### config.mk
export PLATFORM = ihp-sg13g2
export DESIGN_NAME = ham_minmax_engine
export DESIGN_NICKNAME = d
export VERILOG_FILES = /design/src/rtl/ham_pkg.sv /design/src/rtl/ham_dist16.sv /design/src/rtl/ham_minmax_engine.sv
export SDC_FILE = /design/constraint.sdc
export NUM_CORES = 1
export LEC_CHECK = 0
export ABC_CLOCK_PERIOD_IN_PS = 6080
export BUFFER_PORTS_ARGS = -buffer_cell sg13g2_buf_4
export CORE_MARGIN = 35
export CORE_UTILIZATION = 55
export CTS_CLUSTER_SIZE = 7
export DETAILED_ROUTE_END_ITERATION = 10
export GPL_ROUTABILITY_DRIVEN = 1
export GPL_TIMING_DRIVEN = 0
export MAX_ROUTING_LAYER = Metal4
export PLACE_DENSITY = 0.73
export SLEW_MARGIN = 20
export SYNTH_ARGS = -nofsm -noshare
export SYNTH_HDL_FRONTEND = slang
export SYNTH_SLANG_ARGS = --single-unit
### constraint.sdc
create_clock -name clk -period 6.08 [get_ports clk]
set_input_delay 0.608 -clock clk [delete_from_list [all_inputs] [get_ports clk]]
set_output_delay 0.608 -clock clk [all_outputs]
set_load 0.05 [all_outputs]
### src/rtl/ham_pkg.sv
`default_nettype none
// ============================================================================
//  Module   : ham_pkg
//  Purpose  : Shared types and constants for the Hamming min/max engine.
//             State encoding, operand/distance widths and the byte layout of
//             the operand and result regions in data memory.
//  Ports    : none (package)
//  Options  : PAIR_ADDR_EN enables the four WR_P* pair-index write states.
//  Revision : 1.0  initial release
// ============================================================================
package ham_pkg;

  localparam int OP_W    = 16;  // operand width in bits
  localparam int DIST_W  = 5;   // wide enough for 0..16
  localparam int HAM_MAX = 16;  // largest possible distance of two operands
  localparam int IDX_W   = 5;   // operand index counters j/k

  typedef enum logic [3:0] {
    IDLE    = 4'd0,
    LOAD    = 4'd1,
    COMPARE = 4'd2,
    WR_MIN  = 4'd3,
    WR_MAX  = 4'd4,
    WR_P0   = 4'd5,
    WR_P1   = 4'd6,
    WR_P2   = 4'd7,
    WR_P3   = 4'd8,
    DONE    = 4'd9
  } ham_state_e;

  // Result bytes carry a 5-bit value zero-extended to a full byte.
  function automatic logic [7:0] pad_byte(input logic [DIST_W-1:0] v);
    return {3'b000, v};
  endfunction

endpackage : ham_pkg
`default_nettype wire

### src/rtl/ham_dist16.sv
`default_nettype none
// ============================================================================
//  Module   : ham_dist16
//  Purpose  : Combinational Hamming distance of two 16-bit operands
//             (XOR followed by a population count).
//  Ports    : a_i    [15:0]  first operand
//             b_i    [15:0]  second operand
//             dist_o [4:0]   number of differing bit positions (0..16)
//  Revision : 1.0  initial release
// ============================================================================
module ham_dist16
  import ham_pkg::*;
(
  input  logic [OP_W-1:0]   a_i,
  input  logic [OP_W-1:0]   b_i,
  output logic [DIST_W-1:0] dist_o
);

  logic [OP_W-1:0] w_diff;

  always_comb begin
    w_diff = a_i ^ b_i;
    dist_o = '0;
    for (int i = 0; i < OP_W; i++) begin
      dist_o = dist_o + DIST_W'(w_diff[i]);
    end
  end

endmodule : ham_dist16
`default_nettype wire

### src/rtl/ham_minmax_engine.sv
`default_nettype none
// ============================================================================
//  Module   : ham_minmax_engine
//  Purpose  : Scans N_OPS 16-bit operands held in data-memory bytes
//             [0 .. 2*N_OPS-1], finds the minimum and maximum pairwise
//             Hamming distance and writes them to MIN_ADDR / MAX_ADDR.
//             Uses the core's start/done handshake: a falling edge of start
//             while idle launches a run, done stays high until start rises.
//  Ports    : clk      system clock, rising edge
//             reset    synchronous active-high reset
//             start    run request (falling edge launches)
//             done     run complete, held until start returns high
//             rd_addr  data-memory read address (synchronous read)
//             rd_data  read data, one cycle after rd_addr
//             wr_en    data-memory write strobe
//             wr_addr  data-memory write address
//             wr_data  data-memory write data
//             min_dist last computed minimum distance
//             max_dist last computed maximum distance
//  Options  : `define PAIR_ADDR_EN to also write the winning pair indices
//             (min_k, min_j, max_k, max_j) to PAIR_BASE .. PAIR_BASE+3.
//  Revision : 1.0  initial release
// ============================================================================
module ham_minmax_engine
  import ham_pkg::*;
#(
  parameter int N_OPS     = 32,  // j/k counters are IDX_W bits wide
  parameter int MIN_ADDR  = 64,
`ifdef PAIR_ADDR_EN
  parameter int PAIR_BASE = 66,
`endif
  parameter int MAX_ADDR  = 65
) (
  input  logic              clk,
  input  logic              reset,
  input  logic              start,
  output logic              done,
  output logic [7:0]        rd_addr,
  input  logic [7:0]        rd_data,
  output logic              wr_en,
  output logic [7:0]        wr_addr,
  output logic [7:0]        wr_data,
  output logic [DIST_W-1:0] min_dist,
  output logic [DIST_W-1:0] max_dist
);

  localparam int             N_BYTES   = 2 * N_OPS;
  localparam logic [6:0]     LOAD_LAST = 7'(N_BYTES);      // capture of last byte
  localparam logic [6:0]     ADDR_LAST = 7'(N_BYTES - 1);  // last issued address
  localparam logic [IDX_W-1:0] J_LAST  = IDX_W'(N_OPS - 2);
  localparam logic [IDX_W-1:0] K_LAST  = IDX_W'(N_OPS - 1);

  ham_state_e state_q, state_d;

  logic                start_q;
  logic                armed_q;     // start has been seen high since reset
  logic [6:0]          cnt_q;       // LOAD cycle number 0..2*N_OPS
  logic [7:0]          rd_addr_q;
  logic [7:0]          cache_q [N_BYTES];
  logic [IDX_W-1:0]    j_q, k_q;
  logic [DIST_W-1:0]   run_min_q, run_max_q;
  logic [DIST_W-1:0]   min_dist_q, max_dist_q;
`ifdef PAIR_ADDR_EN
  logic [IDX_W-1:0]    min_j_q, min_k_q, max_j_q, max_k_q;
`endif

  logic                w_launch;
  logic [OP_W-1:0]     w_op_j, w_op_k;
  logic [DIST_W-1:0]   w_dist;

  // start_q alone resets high; armed_q additionally keeps a start line that
  // was never high since reset from looking like a falling edge.
  assign w_launch = (state_q == IDLE) && !start && start_q && armed_q;

  // Operand i lives in bytes 2i (high) and 2i+1 (low).
  assign w_op_j = {cache_q[{j_q, 1'b0}], cache_q[{j_q, 1'b1}]};
  assign w_op_k = {cache_q[{k_q, 1'b0}], cache_q[{k_q, 1'b1}]};

  ham_dist16 u_dist (
    .a_i    (w_op_j),
    .b_i    (w_op_k),
    .dist_o (w_dist)
  );

  // --------------------------------------------------------------------------
  // State register
  // --------------------------------------------------------------------------
  always_ff @(posedge clk) begin
    if (reset) state_q <= IDLE;
    else       state_q <= state_d;
  end

  // --------------------------------------------------------------------------
  // Next state and write-port outputs
  // --------------------------------------------------------------------------
  always_comb begin
    state_d = state_q;
    done    = 1'b0;
    wr_en   = 1'b0;
    wr_addr = 8'h00;
    wr_data = 8'h00;
    unique case (state_q)
      IDLE: begin
        if (w_launch) state_d = LOAD;
      end
      LOAD: begin
        if (cnt_q == LOAD_LAST) state_d = COMPARE;
      end
      COMPARE: begin
        if ((j_q == J_LAST) && (k_q == K_LAST)) state_d = WR_MIN;
      end
      WR_MIN: begin
        wr_en   = 1'b1;
        wr_addr = 8'(MIN_ADDR);
        wr_data = pad_byte(run_min_q);
        state_d = WR_MAX;
      end
      WR_MAX: begin
        wr_en   = 1'b1;
        wr_addr = 8'(MAX_ADDR);
        wr_data = pad_byte(run_max_q);
`ifdef PAIR_ADDR_EN
        state_d = WR_P0;
`else
        state_d = DONE;
`endif
      end
`ifdef PAIR_ADDR_EN
      WR_P0: begin
        wr_en   = 1'b1;
        wr_addr = 8'(PAIR_BASE);
        wr_data = pad_byte(min_k_q);
        state_d = WR_P1;
      end
      WR_P1: begin
        wr_en   = 1'b1;
        wr_addr = 8'(PAIR_BASE + 1);
        wr_data = pad_byte(min_j_q);
        state_d = WR_P2;
      end
      WR_P2: begin
        wr_en   = 1'b1;
        wr_addr = 8'(PAIR_BASE + 2);
        wr_data = pad_byte(max_k_q);
        state_d = WR_P3;
      end
      WR_P3: begin
        wr_en   = 1'b1;
        wr_addr = 8'(PAIR_BASE + 3);
        wr_data = pad_byte(max_j_q);
        state_d = DONE;
      end
`endif
      DONE: begin
        done = 1'b1;
        if (start) state_d = IDLE;
      end
      default: state_d = IDLE;
    endcase
  end

  // --------------------------------------------------------------------------
  // Operand cache: byte c-1 arrives on LOAD cycle c. No reset needed, a run
  // always refills every byte before COMPARE reads it.
  // --------------------------------------------------------------------------
  always_ff @(posedge clk) begin
    if ((state_q == LOAD) && (cnt_q != 7'd0)) begin
      cache_q[6'(cnt_q - 7'd1)] <= rd_data;
    end
  end

  // --------------------------------------------------------------------------
  // Sequencing counters, running min/max and published results
  // --------------------------------------------------------------------------
  always_ff @(posedge clk) begin
    if (reset) begin
      start_q    <= 1'b1;
      armed_q    <= 1'b0;
      cnt_q      <= '0;
      rd_addr_q  <= '0;
      j_q        <= '0;
      k_q        <= IDX_W'(1);
      run_min_q  <= DIST_W'(HAM_MAX);
      run_max_q  <= '0;
      min_dist_q <= DIST_W'(HAM_MAX);
      max_dist_q <= '0;
`ifdef PAIR_ADDR_EN
      min_j_q    <= '0;
      min_k_q    <= '0;
      max_j_q    <= '0;
      max_k_q    <= '0;
`endif
    end else begin
      start_q <= start;
      if (start) armed_q <= 1'b1;

      unique case (state_q)
        IDLE: begin
          if (w_launch) begin
            cnt_q     <= '0;
            rd_addr_q <= '0;
            j_q       <= '0;
            k_q       <= IDX_W'(1);
            run_min_q <= DIST_W'(HAM_MAX);
            run_max_q <= '0;
`ifdef PAIR_ADDR_EN
            min_j_q   <= '0;
            min_k_q   <= '0;
            max_j_q   <= '0;
            max_k_q   <= '0;
`endif
          end
        end
        LOAD: begin
          cnt_q <= cnt_q + 7'd1;
          // Address tracks the cycle number; it parks on the last byte.
          if (cnt_q < ADDR_LAST) rd_addr_q <= rd_addr_q + 8'd1;
        end
        COMPARE: begin
          // Strict compares: the earliest pair in scan order keeps a tie.
          if (w_dist < run_min_q) begin
            run_min_q <= w_dist;
`ifdef PAIR_ADDR_EN
            min_j_q   <= j_q;
            min_k_q   <= k_q;
`endif
          end
          if (w_dist > run_max_q) begin
            run_max_q <= w_dist;
`ifdef PAIR_ADDR_EN
            max_j_q   <= j_q;
            max_k_q   <= k_q;
`endif
          end
          if (k_q == K_LAST) begin
            j_q <= j_q + IDX_W'(1);
            k_q <= j_q + IDX_W'(2);
          end else begin
            k_q <= k_q + IDX_W'(1);
          end
        end
        default: ;
      endcase

      // Published results change only when a run reaches DONE.
      if ((state_d == DONE) && (state_q != DONE)) begin
        min_dist_q <= run_min_q;
        max_dist_q <= run_max_q;
      end
    end
  end

  assign rd_addr  = rd_addr_q;
  assign min_dist = min_dist_q;
  assign max_dist = max_dist_q;

endmodule : ham_minmax_engine
`default_nettype wire

# Word level (Yosys, flattened, before mapping)
# Memories as Yosys holds them, arrays and structs flattened. A register that Yosys moved wholly into a read port is not among the register bits.
# Index checks and enable logic that the tools add are counted.
# Widths: inputs -> output; s select.
dict set report word_totals {
  in_bits 11
  regBits 51
  n_memories 1
  elab_cells 105
  mem_bits_ro 0
  mem_bits_rw 512
  out_inout_bits 36
  latch_bits 0
}
# memory words width rd rd_ports_with_merged_regs write_ports line
set mem_list {}
lappend mem_list {cache_q 64 8 4 4 1 ham_minmax_engine.sv:59} ;# logic [7:0] cache_q [N_BYTES];
dict set report op_classes {
  n_mul 0
  magnitude_cmp 3
  reduce_logical 18
  div_mod_pow 0
  addsub 21
  shift 0
  n_bitwise 1
  muxes 35
  n_eq_ne 15
}
# operator count
set op_table {}
lappend op_table {{$add 5x1->5} 14}
lappend op_table {{$pmux 5 s2} 5}
lappend op_table {{$mux 6} 8}
lappend op_table {{$mux 5} 7}
lappend op_table {{$pmux 7 s2} 2}
lappend op_table {{$pmux 4 s6} 1}
lappend op_table {{$mux 4} 4}
lappend op_table {{$mux 8} 2}
lappend op_table {{$pmux 8 s2} 1}
lappend op_table {{$xor 16x16->16} 1}
lappend op_table {{$reduce_and 3->1} 4}
lappend op_table {{$add 5x1->5 const B} 2}
lappend op_table {{$eq 5x5->1 const B} 2}
lappend op_table {{$add 8x1->8 const B} 1}
lappend op_table {{$eq 4x2->1 const B} 2}
lappend op_table {{$eq 4x4->1 const B} 2}
lappend op_table {{$ne 2x2->1 const B} 4}
lappend op_table {{$add 7x1->7 const B} 1}
lappend op_table {{$eq 7x7->1 const B} 1}
lappend op_table {{$lt 7x6->1 const B} 1}
lappend op_table {{$mux 7} 1}
lappend op_table {{$reduce_bool 7->1} 1}
lappend op_table {{$logic_and 1x1->1} 6}
lappend op_table {{$sub 6x1->6 const B} 1}
lappend op_table {{14 further kinds} 19}

# Logic depth before layout (Yosys ltp)
# Gate-level depths: netlist of the first run.
dict set report depth {
  word_depth 19
  depth_mapped 28
  ltp_nobuf 19
}

# Hierarchy
# From an unflattened synthesis of the first run, not the netlist that was laid out.
dict set report unflattened {
  hier_cells 2917
  area_unflattened_um2 59805.5
}
# module cells_each n_inst seq_area_each_um2 area_each_um2
set by_module_without_submodules {}
lappend by_module_without_submodules {ham_minmax_engine 2763 1 28070.6 58118.2}
lappend by_module_without_submodules {ham_dist16 154 1 0.0 1687.3}

# Worst setup path after synthesis of the first run
# OpenSTA, ideal clock, no wires.
dict set report synth_path {
  path_type {reg-to-reg}
  startpoint {register with a tool-made name}
  endpoint {register run_min_q[3]}
  period_less_slack_ns 3.417
  stages_incl_launch_ff 28
  required_ns 5.958
  path_buffers 8
  setup_time_ns 0.122
  arrival_ns 3.295
  slack_ns 2.663
  path_cell_list {dfrbpq_1 buf_16 buf_16 buf_8 mux2_1 mux4_1 a22oi_1 nand4_1 xor2_1 xnor2_1 xnor2_1 buf_2 nor4_2 nor4_2 buf_8 o21ai_1 a221oi_1 a221oi_1 buf_2 or3_1 and2_1 buf_4 a22oi_1 o21ai_1 or4_1 buf_4 nand2_2 mux2_1}
}
# element line
set synth_lines {}
lappend synth_lines {{end signal, assigned} ham_minmax_engine.sv:183} ;# run_min_q <= DIST_W'(HAM_MAX);
lappend synth_lines {{end signal, assigned} ham_minmax_engine.sv:204} ;# run_min_q <= DIST_W'(HAM_MAX);
lappend synth_lines {{end signal, assigned} ham_minmax_engine.sv:222} ;# run_min_q <= w_dist;
lappend synth_lines {{end, declared} ham_minmax_engine.sv:61} ;# logic [DIST_W-1:0] run_min_q, run_max_q;

==> impl_metrics.tcl, run 1 <==
set metrics [dict create \
    status "complete, but fails checks" \
    violations "max-fanout violations" \
    ys_ff_latch 573 \
    setup_viol 0 \
    routed.top_layer "Metal4" \
    r2r_slack_ns 0.25 \
    well_tap_count 0 \
    hold_viol_final 0 \
    slew_violations 0 \
    wl_metal2_um 80080 \
    yosys_most_used_dff "dfrbpq_1" \
    fmax_mhz 171.6 \
    p_leak_nw 2829 \
    synth_area_um2 60020 \
    cp_slowest_cell "xor2_1" \
    relSlewSlack 0.7446 \
    ys.warnings.count 1 \
    crit_path_frequent_cell "buf_1" \
    crit_end "run_min_q[0]" \
    grt_pass1_wl_um 231600 \
    vdd_ir_drop_max_mv 2.808 \
    tritoncts "done" \
    clk_latency_ns 0.35 \
    ant_nets 0 \
    grt_antenna_before_repair 0 \
    grt_max_degree 17 \
    final_common_cell "mux2_1" \
    cts_max_level 4 \
    hold_buffers 0 \
    ys_top_cells_by_area "dfrbpq_1, mux2_1, mux4_1, buf_1, nand2_1" \
    start_util 0.5591 \
    syn_avg_cell_area_um2 23.33 \
    fin_crit_ns 5.827 \
    num_vias 25100 \
    overflow 0 \
    grt_usage 0.1844 \
    r2r-end "run_min_q[0]" \
    hp-class "register to register" \
    power_mw 9.638 \
    fin_worst_skew_ns 0.01354 \
    drt-pass1-iter-count 5 \
    critPathMaxFanout 8 \
    io_pins 47 \
    area_growth_pct 18.35 \
    metal4WireLength_um 13130 \
    clkTransAtPathRegs_ns 0.02 \
    hpwl_um 130600 \
    p_per_area_nw_per_um2 135.7 \
    fin_util 0.6617 \
    slowest_delay_ns 0.46 \
    cap_violations 0 \
    ff2ff_path_depth 31 \
    yosysSeqAreaShare 0.4677 \
    critical_path_required_ns 6.30 \
    clockBufferDepth 3 \
    root_buffer "buf_16" \
    fin_ws_ns 0.2534 \
    layout-drive-gt1-share 0.07812 \
    drt-wirelength-per-cell_um 48.60 \
    clock_sinks 573 \
    die_h_um 400.3 \
    cp-end-kind "register" \
    synthDistinctLibCells 41 \
    die_w_um 400.3 \
    cp.arrival_ns 6.05 \
    numCtsBuffers 99 \
    path_depth 31 \
    nets 3467 \
    crit_family "buffers and inverters" \
    wl_um 168600 \
    path_class "register to register" \
    dieArea_um2 160300 \
    antenna_cells 0 \
    viasPerCell 7.235 \
    crit_buf_inv 13 \
    start_kind "register" \
    drc_errors 0 \
    synth.top_cell.area_share 0.4677 \
    yosys.area.top_type "dfrbpq_1" \
    metal3WireLength_um 75380 \
    tightestPinTransition_ns 0.6405 \
    coreArea_um2 107400 \
    mostFrequentLayoutCells "mux2_1, dfrbpq_1, tiehi, buf_1, mux4_1" \
    grt_setup_unrepaired "no" \
    num_rows 86 \
    grt_pass1_vias 24470 \
    fin_crit_sh 0.9583 \
    syn_inst 2573 \
    finish.instance_area_um2 71030 \
    place.port_buffers 28 \
    drtIter0Drc 2151 \
    tns_ns 0 \
    gp_congestion 0.6541 \
    placed_area_um2 65890 \
    place_ws_ns -0.3009 \
    drv_fanout 1 \
]
[worst min path at each step]
| stage | depth (start not counted) | slack (ns) | startpoint | end |
|---|---|---|---|---|
| after floorplan | 2 | 0.27 | armed_q | armed_q |
| after global placement | 2 | 0.28 | armed_q | armed_q |
| after detailed placement | 2 | 0.29 | armed_q | armed_q |
| after CTS | 2 | 0.29 | armed_q | armed_q |
| after global routing | 2 | 0.31 | armed_q | armed_q |
| final | 2 | 0.29 | armed_q | armed_q |
[cells in the mapped netlist (22+ instances only)]
library cell  count
inv_1            35
nand3_1          51
mux2_1          616
a21oi_1          70
buf_1           214
o21ai_1          76
buf_4            37
nor3_1           25
buf_8            41
nor2_1          130
nand2_1         135
and2_1           35
mux4_1          256
xnor2_1          25
nand2b_1         41
dfrbpq_1        573
nor2b_1          22
[tightest hold or removal path: stages, from the launching register on]
cell and delay [ns]:
dfrbpq_1 0.17, inv_1 0.03, a21oi_1 0.05
[sequential cells by signal, summed over array words and instances, names as in the netlist, named ones only]
| name | flops |
|---|---|
| armed_q | 1 |
| cache_q | 512 |
| cnt_q | 7 |
| j_q | 5 |
| k_q | 5 |
| max_dist | 5 |
| min_dist | 5 |
| rd_addr | 8 |
| run_max_q | 5 |
| run_min_q | 5 |
| start_q | 1 |
| state_q | 4 |
[area by class of cell]
class / count / area (um2)
tie: 582 / 4224
clock inverter: 1 / 5.443
sequential: 573 / 28070
buffer: 321 / 3611
clock buffer: 113 / 5126
fill: 4624 / 36320
timing repair buffer: 202 / 1675
multi-input combinational: 1640 / 28110
inverter: 37 / 212.3
[routing by layer]
metal / global-route usage / vias up
Metal5: - / -
Metal3: 0.2159 / 1358
Metal4: 0.01089 / 0
Metal2: 0.3188 / 12400
Metal1: - / 11340
[repair_timing]
item,in CTS,in global routing
endpoints found under the setup margin,8,8
gates resized for setup,2,1
pin swaps,0,1
hold endpoints to repair,0,0
setup buffers,0,1
[power by group]
part | switching, mW | internal, mW
Sequential | 0.0518 | 5.14
Combinational | 0.272 | 0.184
Clock | 1.29 | 2.69
[per-stage QoR]
stage               hold WS (ns)  instances
finish                    0.2912       3469
global route              0.3093       3469
CTS                       0.2936       3468
detailed placement        0.2868       3354
global placement          0.2820       3181
floorplan                 0.2691       3153
[logic make-up (layout without fill, tap and decap cells)]
group,after synthesis,count (layout),synth area share
compound gates,195,195,0.03240
xor+xnor,37,37,0.008948
buf+inv,358,674,0.06370
flops,573,573,0.4677
mux,872,872,0.3487
other cells,2,582,0.0002418
simple gates,536,536,0.07827
(Power assumes the default switching activity.)
==> run 2, diff against run 1 <==
ABC_CLOCK_PERIOD_IN_PS = 7300   (was 6080)
CORE_UTILIZATION = 60   (was 55)
PLACE_DENSITY = 0.79   (was 0.73)
clock period = 7.3 ns   (was 6.08 ns; I/O delays follow)
==> run 2 against run 1 <==
Against the previous run:
- the flow still finishes with violations (max-fanout violations)
- routed wire length shrank 1.2%
- critical path type unchanged
- clock power fell by 17%
- flip-flop and latch count unchanged
- combinational power fell by 18%
- non-clock buffer count down 1
- sequential share of layout area is essentially flat
- critical path depth decreased by 2
- clock skew increased by 0.0038 ns
- highest routed layer unchanged
- critical endpoint unchanged
==> impl_metrics.tcl, run 2 (synthesis results as in run 1) <==
set metrics [dict create \
    area_growth_pct 18.33 \
    dieArea_um2 149200 \
    coreArea_um2 97900 \
    holdPathEnd "max_dist[4]" \
    grt_pass1_vias 24680 \
    use_metal4 0.01289 \
    cap_violations 0 \
    start_kind "register" \
    cp_slowest_cell "buf_1" \
    largest_reg_flops 512 \
    drt-pass1-iter-count 5 \
    busiest_layer "Metal2" \
    drv_fanout 1 \
    fmax_mhz 163.5 \
    final_common_cell "mux2_1" \
    cts_max_level 4 \
    status "complete, but fails checks" \
    grt_setup_unrepaired "no" \
    die_h_um 386.3 \
    hpwl_um 128700 \
    clkTransAtPathRegs_ns 0.02 \
    num_vias 25410 \
    p_per_area_nw_per_um2 112.8 \
    vdd_ir_drop_max_mv 1.766 \
    clock_sinks 573 \
    gp_congestion 0.6519 \
    r2r-end "run_min_q[0]" \
    registers.top_by_ff_count "cache_q" \
    num_rows 82 \
    use_metal3 0.2253 \
    ff2ff_path_depth 29 \
    drtIter0Drc 2271 \
    fin_crit_sh 0.8381 \
    grtUsagemetal2 0.3409 \
    wl_um 166600 \
    start_util 0.6131 \
    cp-end-kind "register" \
    hold_viol_final 0 \
    hp-start "max_dist[4]" \
    drt-wirelength-per-cell_um 48.04 \
    critical_path_required_ns 7.52 \
    whs_path_depth 2 \
    ant_nets 0 \
    overflow 0 \
    hp-class "register to register" \
    grt_pass1_wl_um 230700 \
    hold_buffers 0 \
    grt_usage 0.1954 \
    grt_antenna_before_repair 1 \
    mostFrequentLayoutCells "mux2_1, dfrbpq_1, tiehi, buf_1, mux4_1" \
    slew_violations 0 \
    crit_path_frequent_cell "buf_1" \
    antenna_cells 0 \
    grt_max_degree 17 \
    well_tap_count 0 \
    relSlewSlack 0.7482 \
    fin_worst_skew_ns 0.01736 \
    r2r_slack_ns 1.18 \
    tns_ns 0 \
    clk_latency_ns 0.36 \
    clockBufferDepth 3 \
    drc_errors 0 \
    numCtsBuffers 99 \
    violations "max-fanout violations" \
    place.port_buffers 28 \
    cts_resized 0 \
    slowest_delay_ns 0.49 \
    setup_viol 0 \
    path_class "register to register" \
    p_leak_nw 2239 \
    die_w_um 386.3 \
    nFillCells 3897 \
    layout-drive-gt1-share 0.07728 \
    critPathMaxFanout 8 \
    fin_crit_ns 6.118 \
    tightestPinTransition_ns 0.6314 \
    root_buffer "buf_16" \
    io_pins 47 \
    viasPerCell 7.327 \
    whs_ns 0.2965 \
    nets 3466 \
    tritoncts "done" \
    cp.arrival_ns 6.34 \
    cts_setup_buffers 0 \
]
==> run 2: changes by cell type in the layout (fill, tap and decap cells not counted) <==
| cell | change |
|---|---|
| buf_2 | -3 |
| buf_1 | +2 |
==> run 2: worst max-delay path: cells and delay by family (launching register included) <==
| kind | cells | cell delay (ns) |
|---|---|---|
| buffers and inverters | 13 | 3.17 |
| and+or+nand+nor | 7 | 0.91 |
| AOI/OAI and AO/OA | 5 | 0.71 |
| xor gates and xnor gates | 2 | 0.62 |
| muxes | 2 | 0.37 |
| DFF | 1 | 0.21 |
==> run 2: per-layer routing <==
metal	routed length (um)	part of all wire
Metal3	73260	0.44
Metal2	78790	0.47
Metal4	14550	0.087
Metal5	0	0
==> run 2: cell type report <==
cell class | instances | area (um2) | share of cell area
repair buffers | 201 | 1662 | 0.02340
clock inverters | 1 | 5.443 | 0.00007664
multi-input cells | 1640 | 28110 | 0.3958
flip-flops and latches | 573 | 28070 | 0.3952
inverters | 37 | 212.3 | 0.002989
plain buffers | 321 | 3611 | 0.05084
tie cells | 582 | 4224 | 0.05947
clock buffers | 113 | 5126 | 0.07217
==> run 2: worst max-delay path by stage <==
stage / from / endpoint / cells after the start
global placement: register / run_min_q[3] / 25
finish: register / run_min_q[0] / 29
floorplan: register / run_min_q[3] / 27
global route: register / run_min_q[1] / 29
detailed placement: register / run_min_q[3] / 29
CTS: register / run_min_q[0] / 29
==> run 2: report_power, final <==
group | internal, mW | switching (mW)
clock | 2.24 | 1.06
sequential | 4.28 | 0.0440
combinational | 0.152 | 0.225
total | 6.68 | 1.33
==> run 2: per-stage QoR <==
| stage | power (mW) | setup slack [ns] | std cells | util | area, um2 |
|---|---|---|---|---|---|
| 3_5_place_dp | 4.712 | 1.350 | 3354 | 0.6730 | 65890 |
| 5_1_grt | 8.135 | 0.9318 | 3468 | 0.7255 | 71020 |
| 2_1_floorplan | 4.602 | 3.883 | 3153 | - | 64230 |
| 6_report | 8.012 | 1.182 | 3468 | 0.7255 | 71020 |
| 4_1_cts | 7.967 | 1.309 | 3468 | 0.7255 | 71020 |
| 3_3_place_gp | 4.679 | 3.012 | 3181 | 0.6602 | 64630 |
==> run 3, diff against run 2 <==
ABC_CLOCK_PERIOD_IN_PS = 5400   (was 7300)
CORE_UTILIZATION = 57   (was 60)
clock period = 5.4 ns   (was 7.3 ns; I/O delays follow)
==> run 3 against run 2 <==
Against the previous run:
- the run still ends with max-fanout violations unresolved
- sequential power grew 35%
- non-clock buffer count grew 12
- combinational power is 36% higher
- die area increased by 4.3%
- critical path depth increased by 3
- power up 35%
- largest power group unchanged
==> impl_metrics.tcl, run 3 (synthesis results as in run 1) <==
set metrics [dict create \
    wl_um 168300 \
    hp-start "armed_q" \
    clockBufferDepth 3 \
    violations "max-fanout violations" \
    io_pins 47 \
    registers.top_by_ff_count "cache_q" \
    hp-class "register to register" \
    whs_path_depth 2 \
    die_h_um 394.5 \
    holdPathEnd "armed_q" \
    mostFrequentLayoutCells "mux2_1, dfrbpq_1, tiehi, buf_1, mux4_1" \
    relSlewSlack 0.7231 \
    slowest_delay_ns 0.37 \
    clk_latency_ns 0.35 \
    slew_violations 0 \
    antenna_cells 0 \
    coreArea_um2 104100 \
    placed_cells 3354 \
    grt_antenna_before_repair 0 \
    crit_buf_inv 15 \
    overflow 0 \
    cap_violations 0 \
    fin_worst_skew_ns 0.009055 \
    fin_crit_sh 0.9576 \
    numCtsBuffers 99 \
    clockPowerShare 0.413 \
    p_comb_frac 0.047 \
    drt-pass1-iter-count 5 \
    crit_family "buffers and inverters" \
    fin_ws_ns 0.2289 \
    grt_setup_unrepaired "no" \
    critPathMaxFanout 8 \
    root_buffer "buf_16" \
    drv_fanout 1 \
    area_growth_pct 18.70 \
    num_rows 85 \
    nets 3478 \
    die_w_um 394.5 \
    start_kind "register" \
    place.port_buffers 28 \
    tns_ns 0 \
    cp_slowest_cell "buf_1" \
    r2r-end "run_min_q[3]" \
    dieArea_um2 155600 \
    grt_pass1_wl_um 233300 \
    cp.arrival_ns 5.40 \
    r2r_slack_ns 0.23 \
    p_leak_nw 2644 \
    drc_errors 0 \
    gp_congestion 0.6532 \
    p_sw_mw 1.806 \
    p_int_mw 9.033 \
    start_util 0.5765 \
    critical_path_required_ns 5.63 \
    status "complete, but fails checks" \
    power_mw 10.84 \
    layout-drive-gt1-share 0.08592 \
    drt-wirelength-per-cell_um 48.36 \
    largest_reg_flops 512 \
    clock_sinks 573 \
    cts_max_level 4 \
    fin_crit_ns 5.171 \
    path_class "register to register" \
    viasPerCell 7.304 \
    well_tap_count 0 \
    setup_viol 0 \
    num_vias 25420 \
    vdd_ir_drop_max_mv 5.564 \
    grt_usage 0.1902 \
    tightestPinTransition_ns 0.6943 \
    nFillCells 4268 \
    hold_viol_final 0 \
    drtIter0Drc 2377 \
    final_common_cell "mux2_1" \
    grt_max_degree 17 \
    placed_area_um2 65890 \
    swShare 0.1666 \
    finalNonFillerCells 3480 \
    hpwl_um 124200 \
    cp-end-kind "register" \
    place_ws_ns -0.9211 \
    power_frac_seq 0.539 \
    clkTransAtPathRegs_ns 0.03 \
    hold_buffers 0 \
    p_per_area_nw_per_um2 152.2 \
    grt_pass1_vias 25140 \
    ant_nets 0 \
    finish.instance_area_um2 71240 \
    tritoncts "done" \
    fmax_mhz 193.4 \
    ff2ff_path_depth 32 \
]
[run 3: through the flow]
step	util	hold slack, ns
floorplan	-	0.2691
global placement	0.6209	0.2845
detailed placement	0.6329	0.2831
CTS	0.6826	0.2902
global route	0.6844	0.3116
finish	0.6844	0.2867
[run 3: worst max-delay path by stage]
stage,to,startpoint,cells past startpoint
3_5_place_dp,run_min_q[3],register,30
5_1_grt,run_min_q[3],register,31
4_1_cts,run_min_q[3],register,31
2_1_floorplan,run_min_q[3],register,27
3_3_place_gp,run_min_q[3],register,26
6_report,run_min_q[3],register,32
[run 3: final cells by class]
type,instances,area [um2],share of cell area
clock buffers,113,5126,0.07195
clock inverters,1,5.443,0.00007640
plain buffers,321,3611,0.05068
tie cells,582,4224,0.05929
multi-input cells,1640,28120,0.3948
flip-flops and latches,573,28070,0.3940
inverters,37,212.3,0.002980
repair buffers,213,1871,0.02626
[run 3: tightest hold or removal path, cell delays in order, from the launching register on]
cell      delay, ns
dfrbpq_1       0.17
inv_1          0.03
a21oi_1        0.05
[run 3: power groups by stage]
stage,Clock [mW],Combinational [mW],Sequential (mW)
floorplan,0,0.358,5.86
global placement,0,0.441,5.88
detailed placement,0,0.477,5.89
CTS,4.44,0.485,5.85
global route,4.60,0.552,5.85
finish,4.48,0.512,5.85
[run 3: what timing repair did]
action	CTS	global route
setup endpoints to repair	10	8
setup buffers	3	9
resized for setup	9	18
pin swaps	2	4
[run 3: layer usage]
layer / routed length (um) / GRT usage / up-vias / share of wire
Metal1: - / - / 11360 / -
Metal2: 77490 / 0.3226 / 12480 / 0.46
Metal3: 75150 / 0.2216 / 1575 / 0.45
Metal4: 15640 / 0.01865 / 0 / 0.093
Metal5: 0 / - / - / 0
